### src/rtl/cb_pkg.sv
// Shared widths and entry layout for the FU-to-CDB completion buffer.
package cb_pkg;

  localparam int CB_DATA_W = 64;
  localparam int CB_TAG_W  = 6;
  localparam int CB_ITAG_W = 9;
  localparam int CB_NEED_W = 2;

  // Default-width view of one queued instruction result.
  typedef struct packed {
    logic [CB_DATA_W-1:0] out1;
    logic [CB_DATA_W-1:0] out2;
    logic [CB_ITAG_W-1:0] tag;
    logic                 dual;
  } cb_entry_t;

endpackage

### src/rtl/completion_buffer_q_if.sv
// FU push side and CDB request/grant/drive side of the completion buffer.
interface completion_buffer_q_if
  import cb_pkg::*;
#(
  parameter int DATA_W = CB_DATA_W,
  parameter int TAG_W  = CB_TAG_W,
  parameter int ITAG_W = CB_ITAG_W,
  parameter int NBUS   = 4
);
  logic                   fu_valid;
  logic                   fu_dual;
  logic [DATA_W-1:0]      fu_output1;
  logic [DATA_W-1:0]      fu_output2;
  logic [ITAG_W-1:0]      inst_tag;
  logic                   fu_ready;
  logic                   bus_request;
  logic [CB_NEED_W-1:0]   bus_need;
  logic [NBUS-1:0]        bus_grant;
  logic [NBUS-1:0]        bus_en;
  logic [NBUS-1:0]        bus_sec;
  logic [TAG_W*NBUS-1:0]  bus_tag;
  logic [DATA_W*NBUS-1:0] bus_data;

  modport slave (
    input  fu_valid, fu_dual, fu_output1, fu_output2, inst_tag, bus_grant,
    output fu_ready, bus_request, bus_need, bus_en, bus_sec, bus_tag, bus_data
  );

  modport master (
    output fu_valid, fu_dual, fu_output1, fu_output2, inst_tag, bus_grant,
    input  fu_ready, bus_request, bus_need, bus_en, bus_sec, bus_tag, bus_data
  );
endinterface

### src/rtl/cb_pick2.sv
// Picks the two lowest granted channels (one-hot) and a popcount saturated at 2.
module cb_pick2 #(
  parameter int NBUS = 4
) (
  input  logic [NBUS-1:0] grant,
  output logic [NBUS-1:0] c0,
  output logic [NBUS-1:0] c1,
  output logic [1:0]      cnt
);
  logic [NBUS-1:0] rest;

  // x & -x isolates the lowest set bit.
  assign c0   = grant & (~grant + NBUS'(1));
  assign rest = grant & ~c0;
  assign c1   = rest & (~rest + NBUS'(1));
  assign cnt  = (c1 != '0) ? 2'd2 : ((c0 != '0) ? 2'd1 : 2'd0);
endmodule

### src/rtl/completion_buffer_q.sv
// DEPTH-entry FIFO of FU results feeding up to two CDB channels per instruction.
module completion_buffer_q
  import cb_pkg::*;
#(
  parameter int DATA_W = CB_DATA_W,
  parameter int TAG_W  = CB_TAG_W,
  parameter int ITAG_W = CB_ITAG_W,
  parameter int DEPTH  = 4,
  parameter int NBUS   = 4
) (
  input  logic                     clk,
  input  logic                     rst,
  input  logic                     kill,
  completion_buffer_q_if.slave     cb,
  output logic [$clog2(DEPTH):0]   count
);
  localparam int PW = $clog2(DEPTH);
  localparam int CW = PW + 1;

  typedef struct packed {
    logic [DATA_W-1:0] out1;
    logic [DATA_W-1:0] out2;
    logic [ITAG_W-1:0] tag;
    logic              dual;
  } entry_t;

  entry_t          mem [DEPTH];
  entry_t          head;
  logic [PW-1:0]   rd_ptr_reg, wr_ptr_reg;
  logic [CW-1:0]   count_reg, count_next;
  logic            empty, full, push, pop;
  logic [NBUS-1:0] c0, c1;
  logic [1:0]      grant_cnt;

  cb_pick2 #(.NBUS(NBUS)) u_pick (
    .grant (cb.bus_grant),
    .c0    (c0),
    .c1    (c1),
    .cnt   (grant_cnt)
  );

  assign head  = mem[rd_ptr_reg];
  assign empty = (count_reg == '0);
  assign full  = (count_reg == CW'(DEPTH));
  assign count = count_reg;

  assign cb.fu_ready    = !full;
  assign cb.bus_request = !empty;
  assign cb.bus_need    = empty ? 2'd0 : (head.dual ? 2'd2 : 2'd1);

  // A partial grant is never used: the head leaves only when all its channels arrive.
  assign pop  = !kill && !empty && (grant_cnt >= cb.bus_need);
  assign push = cb.fu_valid && !full && !kill;

  always_comb begin
    cb.bus_en  = '0;
    cb.bus_sec = '0;
    if (pop) begin
      cb.bus_en  = c0 | (head.dual ? c1 : '0);
      cb.bus_sec = head.dual ? c1 : '0;
    end
  end

  for (genvar gi = 0; gi < NBUS; gi++) begin : g_chan
    assign cb.bus_tag[gi*TAG_W +: TAG_W] =
      cb.bus_en[gi] ? head.tag[TAG_W-1:0] : '0;
    assign cb.bus_data[gi*DATA_W +: DATA_W] =
      !cb.bus_en[gi] ? '0 : (cb.bus_sec[gi] ? head.out2 : head.out1);
  end

  always_ff @(posedge clk) begin
    if (push) begin
      mem[wr_ptr_reg] <= {cb.fu_output1, cb.fu_output2, cb.inst_tag, cb.fu_dual};
    end
  end

  always_comb begin
    count_next = count_reg;
    case ({push, pop})
      2'b10:   count_next = count_reg + CW'(1);
      2'b01:   count_next = count_reg - CW'(1);
      default: count_next = count_reg;
    endcase
  end

  always_ff @(posedge clk or posedge rst) begin
    if (rst) begin
      rd_ptr_reg <= '0;
      wr_ptr_reg <= '0;
      count_reg  <= '0;
    end else if (kill) begin
      rd_ptr_reg <= '0;
      wr_ptr_reg <= '0;
      count_reg  <= '0;
    end else begin
      if (push) wr_ptr_reg <= wr_ptr_reg + PW'(1);
      if (pop)  rd_ptr_reg <= rd_ptr_reg + PW'(1);
      count_reg <= count_next;
    end
  end
endmodule

### src/flat_wrapper.sv
// flat-port wrapper written by rule: the top's interface ports become plain ports
module completion_buffer_q_flat import cb_pkg::*;
#(
  parameter int DATA_W = CB_DATA_W,
  parameter int TAG_W  = CB_TAG_W,
  parameter int ITAG_W = CB_ITAG_W,
  parameter int DEPTH  = 4,
  parameter int NBUS   = 4
)
  (clk, rst, kill, count, cb_fu_valid, cb_fu_dual, cb_fu_output1, cb_fu_output2, cb_inst_tag, cb_bus_grant, cb_fu_ready, cb_bus_request, cb_bus_need, cb_bus_en, cb_bus_sec, cb_bus_tag, cb_bus_data);
  completion_buffer_q_if #(.DATA_W(DATA_W), .TAG_W(TAG_W), .ITAG_W(ITAG_W), .NBUS(NBUS)) cb_i ();
  input  logic clk;
  input  logic rst;
  input  logic kill;
  output logic [$clog2(DEPTH):0] count;
  input wire logic [$bits(cb_i.fu_valid)-1:0] cb_fu_valid;
  input wire logic [$bits(cb_i.fu_dual)-1:0] cb_fu_dual;
  input wire logic [$bits(cb_i.fu_output1)-1:0] cb_fu_output1;
  input wire logic [$bits(cb_i.fu_output2)-1:0] cb_fu_output2;
  input wire logic [$bits(cb_i.inst_tag)-1:0] cb_inst_tag;
  input wire logic [$bits(cb_i.bus_grant)-1:0] cb_bus_grant;
  output wire logic [$bits(cb_i.fu_ready)-1:0] cb_fu_ready;
  output wire logic [$bits(cb_i.bus_request)-1:0] cb_bus_request;
  output wire logic [$bits(cb_i.bus_need)-1:0] cb_bus_need;
  output wire logic [$bits(cb_i.bus_en)-1:0] cb_bus_en;
  output wire logic [$bits(cb_i.bus_sec)-1:0] cb_bus_sec;
  output wire logic [$bits(cb_i.bus_tag)-1:0] cb_bus_tag;
  output wire logic [$bits(cb_i.bus_data)-1:0] cb_bus_data;
  assign cb_i.fu_valid = cb_fu_valid;
  assign cb_i.fu_dual = cb_fu_dual;
  assign cb_i.fu_output1 = cb_fu_output1;
  assign cb_i.fu_output2 = cb_fu_output2;
  assign cb_i.inst_tag = cb_inst_tag;
  assign cb_i.bus_grant = cb_bus_grant;
  assign cb_fu_ready = cb_i.fu_ready;
  assign cb_bus_request = cb_i.bus_request;
  assign cb_bus_need = cb_i.bus_need;
  assign cb_bus_en = cb_i.bus_en;
  assign cb_bus_sec = cb_i.bus_sec;
  assign cb_bus_tag = cb_i.bus_tag;
  assign cb_bus_data = cb_i.bus_data;
  completion_buffer_q #(.DATA_W(DATA_W), .TAG_W(TAG_W), .ITAG_W(ITAG_W), .DEPTH(DEPTH), .NBUS(NBUS)) u_core (.clk(clk), .rst(rst), .kill(kill), .cb(cb_i), .count(count));
endmodule
### config.mk
export PLATFORM = asap7
export DESIGN_NAME = completion_buffer_q_flat
export DESIGN_NICKNAME = d
export VERILOG_FILES = /design/src/rtl/cb_pkg.sv /design/src/rtl/completion_buffer_q_if.sv /design/src/rtl/cb_pick2.sv /design/src/rtl/completion_buffer_q.sv /design/src/flat_wrapper.sv
export SDC_FILE = /design/constraint.sdc
export NUM_CORES = 1
export LEC_CHECK = 0
export ABC_AREA = 1
export BUFFER_PORTS_ARGS = -buffer_cell BUFx3_ASAP7_75t_R
export CORE_MARGIN = 1
export CORE_UTILIZATION = 50
export CORNER = TC
export CTS_BUF_LIST = BUFx4_ASAP7_75t_R BUFx8_ASAP7_75t_R
export DETAILED_ROUTE_END_ITERATION = 10
export PLACE_DENSITY = 0.72
export SLEW_MARGIN = 20
export SYNTH_ARGS = -nofsm -noshare
export SYNTH_HDL_FRONTEND = slang
export SYNTH_HIERARCHICAL = 1
export SYNTH_MINIMUM_KEEP_SIZE = 0
export SYNTH_SLANG_ARGS = --single-unit
### constraint.sdc
# times in ps, capacitances in fF
create_clock -name clk -period 570 [get_ports clk]
set_input_delay 114 -clock clk [delete_from_list [all_inputs] [get_ports clk]]
set_output_delay 114 -clock clk [all_outputs]
set_load 1 [all_outputs]
==> reports/qor.csv, run 1 <==
metric,value,unit
post-route-period-util,105,%
num_io_pins,441,
ys_seq_area_share,37.3,%
vias,33100,
largest_fanout_on_the_critical_path,127,
placement_rows,108,
crit_type,flop to output pin,
synthesis.instances,3558,
worstPathRequired,456,ps
gp_congestion,0.581,
drt-m2-wl,4.62,mm
final_routed_wirelength,11.5,mm
critical-path-slowest-cell,DFFASRHQNx1_ASAP7_75t_R,
max_clock_freq,1680,MHz
maximum_number_of_pins_on_one_net_before_global_route_repair,230,
fraction_of_final_layout_cells_with_drive_strength_greater_than_1,24.3,%
totalPowerFinal,6.38,mW
grt_setup_unrepaired,yes,
start_util,50.3,%
htreeDepth,3,
finalHoldWorstSlack,32.6,ps
hold_path.class,primary input to async pin,
ir_drop,4760,uV
worstSetupStartpointType,flop,
syn2layout_area_growth,10.6,%
floorplan.die.height,31.3,um
final_antenna_net_count,0,
highest_layer,M5,
asyncSetResetFlopFracSynth,1.28,%
yosys_warnings,34,
syn_area,429,um2
final-setup-viol-count,118,
synth.avg_cell_area,0.121,um2
worstMarginPinSlew,576,ps
timing.max_cap.violations,0,
post-route-min-period,596,ps
cts_inserted_buffers,68,
route.m4.wl,1.54,mm
worst_path_largest_cell_delay,55,ps
clk_root_buffer_cell,BUFx8_ASAP7_75t_R,
run_status,"complete, but fails checks",
nets,3938,
worst_setup_hold_path_clk_slew,15,ps
final_report_max_slew_violation_count,131,
finalHoldViolations,0,
dpl_cell_area,451,um2
antenna_cells,0,
cts_tree,done,
end_kind,output pin,
insertion_delay,91,ps
maximum_count_of_clock_buffers_along_a_single_path,3,
final_routed_wire_length_divided_by_cell_count,2.80,um
drc,0,
core_region_area,852,um2
yosys_reg_bits,547,
grt_remaining_overflow,0,
dieArea,979,um2
place.detailed.hpwl,7.40,mm
path_cells,BUFx3 -> BUFx6f -> BUFx24 -> AO21x1 -> AO21x1 -> NAND2x1 -> AND3x1 -> AO21x2 -> BUFx3,
total_leakage_power,457,nW
cellPowerDensity,13500,nW/um2
worst_slew_margin_rel,-80.0,%
wire_length_of_the_first_global_routing_pass,16.4,mm
max_reg_flops,540,
grtUsageTotal,13.4,%
initial_drc_count,912,
synth_top_flop_cell,DFFHQNx1_ASAP7_75t_R,
final_design_area_no_fill,474,um2
tritoncts_sink_count,547,
failing_checks,"max-slew violations, negative setup slack",
final.setup_skew,7.63,ps
via_per_inst,8.06,
first_global_vias,28200,
port-buffer-count,436,
worstPathArrival,482,ps
synth_cell_type_count,30,
dr.pass1.iters,4,
rr_worst_depth,8,
finish.utilization,55.7,%
die_width,31.3,um
route.m3.wl,4.80,mm
crit_path_setup_slack_layout,-26.0,ps
## worst max-delay path, delay by kind of cell (launching register included)
kind            cells  cell delay [ps]
compound gates      3               99
flops               1               55
buf+inv             4              102
simple gates        2               62
## path summary, 6_finish.rpt
check / startpoint / to / slack (ps)
min in group clk: cb_fu_output1[7] / u_core/mem[1][81]$_DFFE_PP_ / 46
worst max-delay path: u_core/rd_ptr_reg[0]$_DFFE_PP0P_ / cb_bus_data[228] / -26
worst max register to register: u_core/count[1]$_DFFE_PP0P_ / u_core/mem[2][48]$_DFFE_PP_ / 124
worst min register to register: u_core/mem[0][70]$_DFFE_PP_ / u_core/mem[0][70]$_DFFE_PP_ / 65
max in group asynchronous: rst / u_core/rd_ptr_reg[1]$_DFFE_PP0P_ / 518
worst min-delay path: rst / u_core/count[0]$_DFFE_PP0P_ / 33
## Yosys cell counts (7+ instances only)
library cell             instances  area share, %
BUFx2_ASAP7_75t_R              188            3.2
DFFHQNx1_ASAP7_75t_R           540             37
AO21x1_ASAP7_75t_R            1078             22
BUFx3_ASAP7_75t_R              134            2.7
AO21x2_ASAP7_75t_R             123            2.9
BUFx12f_ASAP7_75t_R             22            1.3
NAND2x1_ASAP7_75t_R            277            5.7
OA21x2_ASAP7_75t_R             136            3.2
NOR2x1_ASAP7_75t_R             439            9.0
OAI21x1_ASAP7_75t_R             11           0.30
INVx1_ASAP7_75t_R               29           0.30
AND2x2_ASAP7_75t_R              11           0.22
AND3x1_ASAP7_75t_R             524             11
DFFASRHQNx1_ASAP7_75t_R          7           0.62
## cells by family after synthesis
kind of cell    Yosys count  synth area share, %
buf+inv                 386                 7.93
other cells               2               0.0204
simple gates           1267                 26.0
flops                   547                 37.3
xor+xnor                  1               0.0374
compound gates         1355                 28.7
## metrics by stage
stage / TNS (ps) / setup slack [ps] / cells
final: -1309 / -26.0 / 4112
after global routing: -4557 / -37.4 / 4112
after CTS: 0 / 2.74 / 4102
after detailed placement: 0 / 26.5 / 3980
after global placement: 0 / 26.8 / 3980
after floorplan: 0 / 121 / 3564
## where the power goes
group | switching [mW] | internal (mW) | leakage, nW
clock network | 0.418 | 0.581 | 24.2
logic | 1.52 | 1.44 | 309
registers | 0.352 | 2.08 | 124
total | 2.29 | 4.10 | 457
## layout by cell type (no fill, tap or decap), types with 28 or more instances in the layout
cell and instances:
BUFx8_ASAP7_75t_R 90, BUFx3_ASAP7_75t_R 467, NOR2x1_ASAP7_75t_R 439, AO21x2_ASAP7_75t_R 123, DFFHQNx1_ASAP7_75t_R 540, AO21x1_ASAP7_75t_R 1078
NAND2x1_ASAP7_75t_R 260, AND3x1_ASAP7_75t_R 524, OA21x2_ASAP7_75t_R 136, INVx1_ASAP7_75t_R 28
## metal layers
metal / vias to the layer above / track usage, %
M7: - / 0
M3: 2282 / 22.9
M6: 0 / 0
M2: 17800 / 34.2
M4: 360 / 4.85
M5: 0 / 4.23
M1: 12700 / -
## area by class of cell
| cell class | count | area [um2] |
|---|---|---|
| clock buffers | 105 | 17.1 |
| inverters | 32 | 1.59 |
| tie cells | 8 | 0.350 |
| clock inverters | 14 | 1.30 |
| repair buffers | 512 | 50.3 |
| flip-flops and latches | 547 | 160 |
| fillers | 4731 | 378 |
| well taps | 271 | 7.90 |
| multi-input cells | 2623 | 236 |
## repair_timing
action	CTS	global route
hold buffers	0	0
setup buffers	3	0
setup endpoints to repair	279	249
gates cloned	0	8
pin swaps	0	42
hold endpoints to repair	0	0
resized for setup	1	26
Power figures use the tool's default switching activity.
==> run 2, diff against run 1 <==
BUFFER_PORTS_ARGS = -buffer_cell BUFx2_ASAP7_75t_R   (was -buffer_cell BUFx3_ASAP7_75t_R)
==> reports/qor.csv, run 2 (synthesis gave the netlist of run 1 again) <==
metric,value,unit
final_report_max_slew_violation_count,131,
final_design_area_no_fill,473,um2
place_inst,3991,
dpl_cell_area,446,um2
end_kind,output pin,
final_cell_count_no_fill,4139,
final_routed_wirelength,11.6,mm
route.m4.wl,1.75,mm
run_status,"complete, but fails checks",
route.m3.wl,4.77,mm
initial_drc_count,969,
die_width,31.3,um
cellPowerDensity,13400,nW/um2
placement_rows,108,
fraction_of_final_layout_cells_with_drive_strength_greater_than_1,24.8,%
maximum_number_of_pins_on_one_net_before_global_route_repair,118,
grtUsageTotal,13.3,%
critical-path-slowest-cell,DFFASRHQNx1_ASAP7_75t_R,
finish.utilization,55.5,%
dr.pass1.iters,5,
maximum_count_of_clock_buffers_along_a_single_path,3,
drt-m2-wl,4.49,mm
cts_hold_buf,0,
critical_path.most_common_cell,AO21x1_ASAP7_75t_R,
dieArea,979,um2
syn2layout_area_growth,10.2,%
place.detailed.hpwl,7.52,mm
ir_drop,3940,uV
worst_slew_margin_rel,-77.1,%
max_clock_freq,1710,MHz
core_region_area,852,um2
crit_type,flop to output pin,
floorplan.die.height,31.3,um
final_antenna_net_count,0,
grt_setup_unrepaired,yes,
max_reg_flops,540,
critical-path-top-delay-family,buffers and inverters,
antenna_cells,0,
layout_common_cells,"1,078 x AO21x1_ASAP7_75t_R, 540 x DFFHQNx1_ASAP7_75t_R, 523 x AND3x1_ASAP7_75t_R",
worstPathArrival,472,ps
tritoncts_sink_count,547,
worstMarginPinSlew,567,ps
drc,0,
insertion_delay,91,ps
first_global_vias,28200,
start_util,50.3,%
nets,3970,
num_io_pins,441,
vias,33400,
crit_path_setup_slack_layout,-15.6,ps
final_routed_wire_length_divided_by_cell_count,2.79,um
critical_path_buf_inv_count,4,
layout.cells.most_common,AO21x1_ASAP7_75t_R,
post-route-period-util,103,%
cts_inserted_buffers,69,
hold_path.class,primary input to async pin,
largest_fanout_on_the_critical_path,101,
final-setup-viol-count,84,
worstPathRequired,456,ps
via_per_inst,8.07,
grt_remaining_overflow,0,
worst_path_largest_cell_delay,62,ps
final.setup_skew,8.17,ps
htreeDepth,3,
wire_length_of_the_first_global_routing_pass,16.4,mm
dp_slack,25.7,ps
finalHoldViolations,0,
path_cells,BUFx3 -> BUFx12f -> BUFx10 -> AO21x1 -> AO21x1 -> NAND2x1 -> AND3x1 -> AO21x1 -> BUFx2,
failing_checks,"max-slew violations, negative setup slack",
worstSetupStartpointType,flop,
gp_congestion,0.583,
cts_tree,done,
timing.max_cap.violations,0,
clk_root_buffer_cell,BUFx8_ASAP7_75t_R,
total_leakage_power,446,nW
totalPowerFinal,6.36,mW
port-buffer-count,436,
worst_setup_hold_path_clk_slew,16,ps
post-route-min-period,586,ps
run 2: changes by cell type in the layout (fill, tap and decap cells not counted), sizes merged:
cell / delta
BUF: +21
CKINVDC: -1
INV: +7
run 2: metrics by stage:
stage	setup TNS [ps]	hold WS [ps]
finish	-696	35.6
global route	-1864	28.9
CTS	0	28.3
detailed placement	0	64.6
global placement	0	64.1
floorplan	0	63.4
run 2: layout make-up:
type / count / area [um2]
flip-flops and latches: 547 / 160
well taps: 271 / 7.90
inverters: 32 / 1.59
multi-input cells: 2623 / 236
fillers: 4788 / 379
clock inverters: 18 / 1.30
repair buffers: 541 / 49.7
repair inverters: 2 / 0.146
tie cells: 8 / 0.350
clock buffers: 97 / 16.0
run 2: worst paths after layout:
path / start / to / slack [ps] / depth (start not counted)
max: u_core/rd_ptr_reg[0]$_DFFE_PP0P_ / cb_bus_data[237] / -16 / 9
min: rst / u_core/wr_ptr_reg[1]$_DFFE_PP0P_ / 36 / 2
max reg2reg: u_core/count[1]$_DFFE_PP0P_ / u_core/mem[2][57]$_DFFE_PP_ / 134 / 8
min reg2reg: u_core/mem[0][14]$_DFFE_PP_ / u_core/mem[0][14]$_DFFE_PP_ / 65 / 2
max in group asynchronous: rst / u_core/wr_ptr_reg[0]$_DFFE_PP0P_ / 514 / 2
min in group clk: cb_fu_output1[40] / u_core/mem[1][114]$_DFFE_PP_ / 48 / 2
run 2: repair_timing:
item | CTS | global route
setup buffers | 5 | 13
resized for setup | 7 | 110
setup endpoints to repair | 259 | 247
pin swaps | 0 | 39
gates cloned | 1 | 15
run 2: per-layer routing:
| layer | part of all wire, % | GRT usage (%) |
|---|---|---|
| M7 | 0 | 0 |
| M5 | 4.8 | 4.23 |
| M6 | 0 | 0 |
| M2 | 39 | 33.6 |
| M3 | 41 | 22.7 |
| M4 | 15 | 5.49 |
run 2: report_power, final:
part / switching, mW / internal (mW) / leakage, nW
Combinational: 1.52 / 1.43 / 300
Clock: 0.417 / 0.547 / 23.0
Sequential: 0.351 / 2.08 / 124
Total: 2.29 / 4.06 / 446
==> run 3, diff against run 2 <==
CORE_ASPECT_RATIO = 0.9   (was unset)
==> reports/qor.csv, run 3 (synthesis gave the netlist of run 1 again) <==
metric,value,unit
max_clock_freq,1740,MHz
worstPathRequired,456,ps
max_reg_flops,540,
clk_root_buffer_cell,BUFx8_ASAP7_75t_R,
layout_common_cells,"1,077 x AO21x1_ASAP7_75t_R, 540 x DFFHQNx1_ASAP7_75t_R, 521 x AND3x1_ASAP7_75t_R",
tritoncts_sink_count,547,
fraction_of_final_layout_cells_with_drive_strength_greater_than_1,25.3,%
placement_rows,102,
htreeDepth,3,
worstMarginPinSlew,564,ps
total_leakage_power,459,nW
hold_path.class,primary input to async pin,
gp_congestion,0.575,
syn2layout_area_growth,11.3,%
worstSetupStartpointType,flop,
die_width,32.9,um
final-setup-viol-count,9,
cts_hold_buf,0,
final_report_max_slew_violation_count,131,
drc,0,
wire_length_of_the_first_global_routing_pass,16.5,mm
drt-m2-wl,4.68,mm
core_region_area,849,um2
crit_type,flop to output pin,
maximum_number_of_pins_on_one_net_before_global_route_repair,116,
final.setup_skew,7.06,ps
largest_fanout_on_the_critical_path,73,
nets,3977,
grt-busiest-layer,M2,
path_cells,BUFx6f -> BUFx16f -> BUFx10 -> AO21x1 -> AO21x1 -> NAND2x1 -> AND3x1 -> AO21x1 -> BUFx2,
run_status,"complete, but fails checks",
start_util,50.5,%
num_io_pins,441,
cellPowerDensity,13500,nW/um2
post-route-min-period,575,ps
maximum_count_of_clock_buffers_along_a_single_path,3,
finish.utilization,56.2,%
antenna_cells,0,
grt_setup_unrepaired,yes,
totalPowerFinal,6.44,mW
route.m3.wl,4.81,mm
cts_inserted_buffers,68,
crit_path_setup_slack_layout,-5.36,ps
worst_path_largest_cell_delay,61,ps
floorplan.die.height,29.8,um
timing.max_cap.violations,0,
dr.pass1.iters,6,
finalHoldViolations,0,
port-buffer-count,436,
m3_grt_util,22.3,%
final_routed_wirelength,11.9,mm
critical_path.most_common_cell,AO21x1_ASAP7_75t_R,
worst_setup_hold_path_clk_slew,15,ps
route.m4.wl,1.89,mm
ir_drop,4520,uV
dieArea,979,um2
groute.layer.m2.usage,34.3,%
dp_slack,22.6,ps
first_global_vias,28200,
final_antenna_net_count,0,
final_routed_wire_length_divided_by_cell_count,2.87,um
post-route-period-util,101,%
end_kind,output pin,
grtUsageTotal,13.3,%
via_per_inst,8.16,
use_m4,6.08,%
place.detailed.hpwl,7.40,mm
failing_checks,"max-slew violations, negative setup slack",
grt_remaining_overflow,0,
cts_tree,done,
fill_cells,4682,
layout.cells.most_common,AO21x1_ASAP7_75t_R,
insertion_delay,92,ps
initial_drc_count,835,
worst_slew_margin_rel,-76.1,%
critical-path-slowest-cell,DFFASRHQNx1_ASAP7_75t_R,
vias,33800,
worstPathArrival,461,ps
[run 3: cell types whose count changed in the layout (fill, tap and decap cells not counted), sizes merged]
cell  delta
BUF     +22
INV      -7
[run 3: critical path, delay by kind of cell, from the launching register on]
family	cells	cell delay (ps)
AOI/OAI and AO/OA	3	90
DFF	1	61
buffers and inverters	4	104
and+or+nand+nor	2	60
[run 3: final timing paths]
kind	start	endpoint	slack, ps	cells past startpoint
min reg2reg	u_core/mem[0][47]$_DFFE_PP_	u_core/mem[0][47]$_DFFE_PP_	65	2
max	u_core/rd_ptr_reg[0]$_DFFE_PP0P_	cb_bus_data[142]	-5	9
min in group clk	cb_fu_output1[5]	u_core/mem[1][79]$_DFFE_PP_	48	2
max in group asynchronous	rst	u_core/rd_ptr_reg[0]$_DFFE_PP0P_	518	2
max reg2reg	u_core/count[1]$_DFFE_PP0P_	u_core/mem[1][50]$_DFFE_PP_	168	8
min	rst	u_core/count[0]$_DFFE_PP0P_	32	2
[run 3: through the flow]
stage | hold slack, ps | TNS [ps] | std cells | area [um2]
after floorplan | 63.4 | 0 | 3564 | 429
after global placement | 64.3 | 0 | 3967 | 445
after detailed placement | 64.5 | 0 | 3967 | 445
after CTS | 28.4 | -84.5 | 4093 | 466
after global routing | 25.8 | -636 | 4139 | 477
final | 32.5 | -16.7 | 4139 | 477
[run 3: report_power, final]
part / leakage [nW] / internal (mW) / total (mW) / switching (mW)
Combinational: 311 / 1.46 / 3.00 / 1.54
Clock: 24.1 / 0.586 / 1.00 / 0.418
Sequential: 124 / 2.08 / 2.43 / 0.352
[run 3: repair_timing]
| item | in CTS | in global routing |
|---|---|---|
| setup buffers | 3 | 22 |
| resized for setup | 29 | 90 |
| pin swaps | 0 | 56 |
| setup endpoints to repair | 287 | 286 |
| cloned | 1 | 21 |
| endpoints found under the hold margin | 0 | 0 |
[run 3: layer usage]
| metal | share of wire (%) | up-vias |
|---|---|---|
| M7 | 0 | - |
| M6 | 0 | 0 |
| M5 | 4.2 | 2 |
| M4 | 16 | 382 |
| M3 | 40 | 2617 |
| M2 | 39 | 18000 |
| M1 | - | 12800 |
[run 3: cell type report]
cell class	instances	area, um2	share of cell area, %
multi-input combinational	2623	236	49.5
tap	256	7.46	1.56
timing repair inverter	1	0.117	0.0244
clock buffer	110	17.4	3.65
clock inverter	12	0.846	0.177
sequential	547	160	33.5
inverter	32	1.76	0.370
timing repair buffer	550	53.2	11.1
tie	8	0.350	0.0733
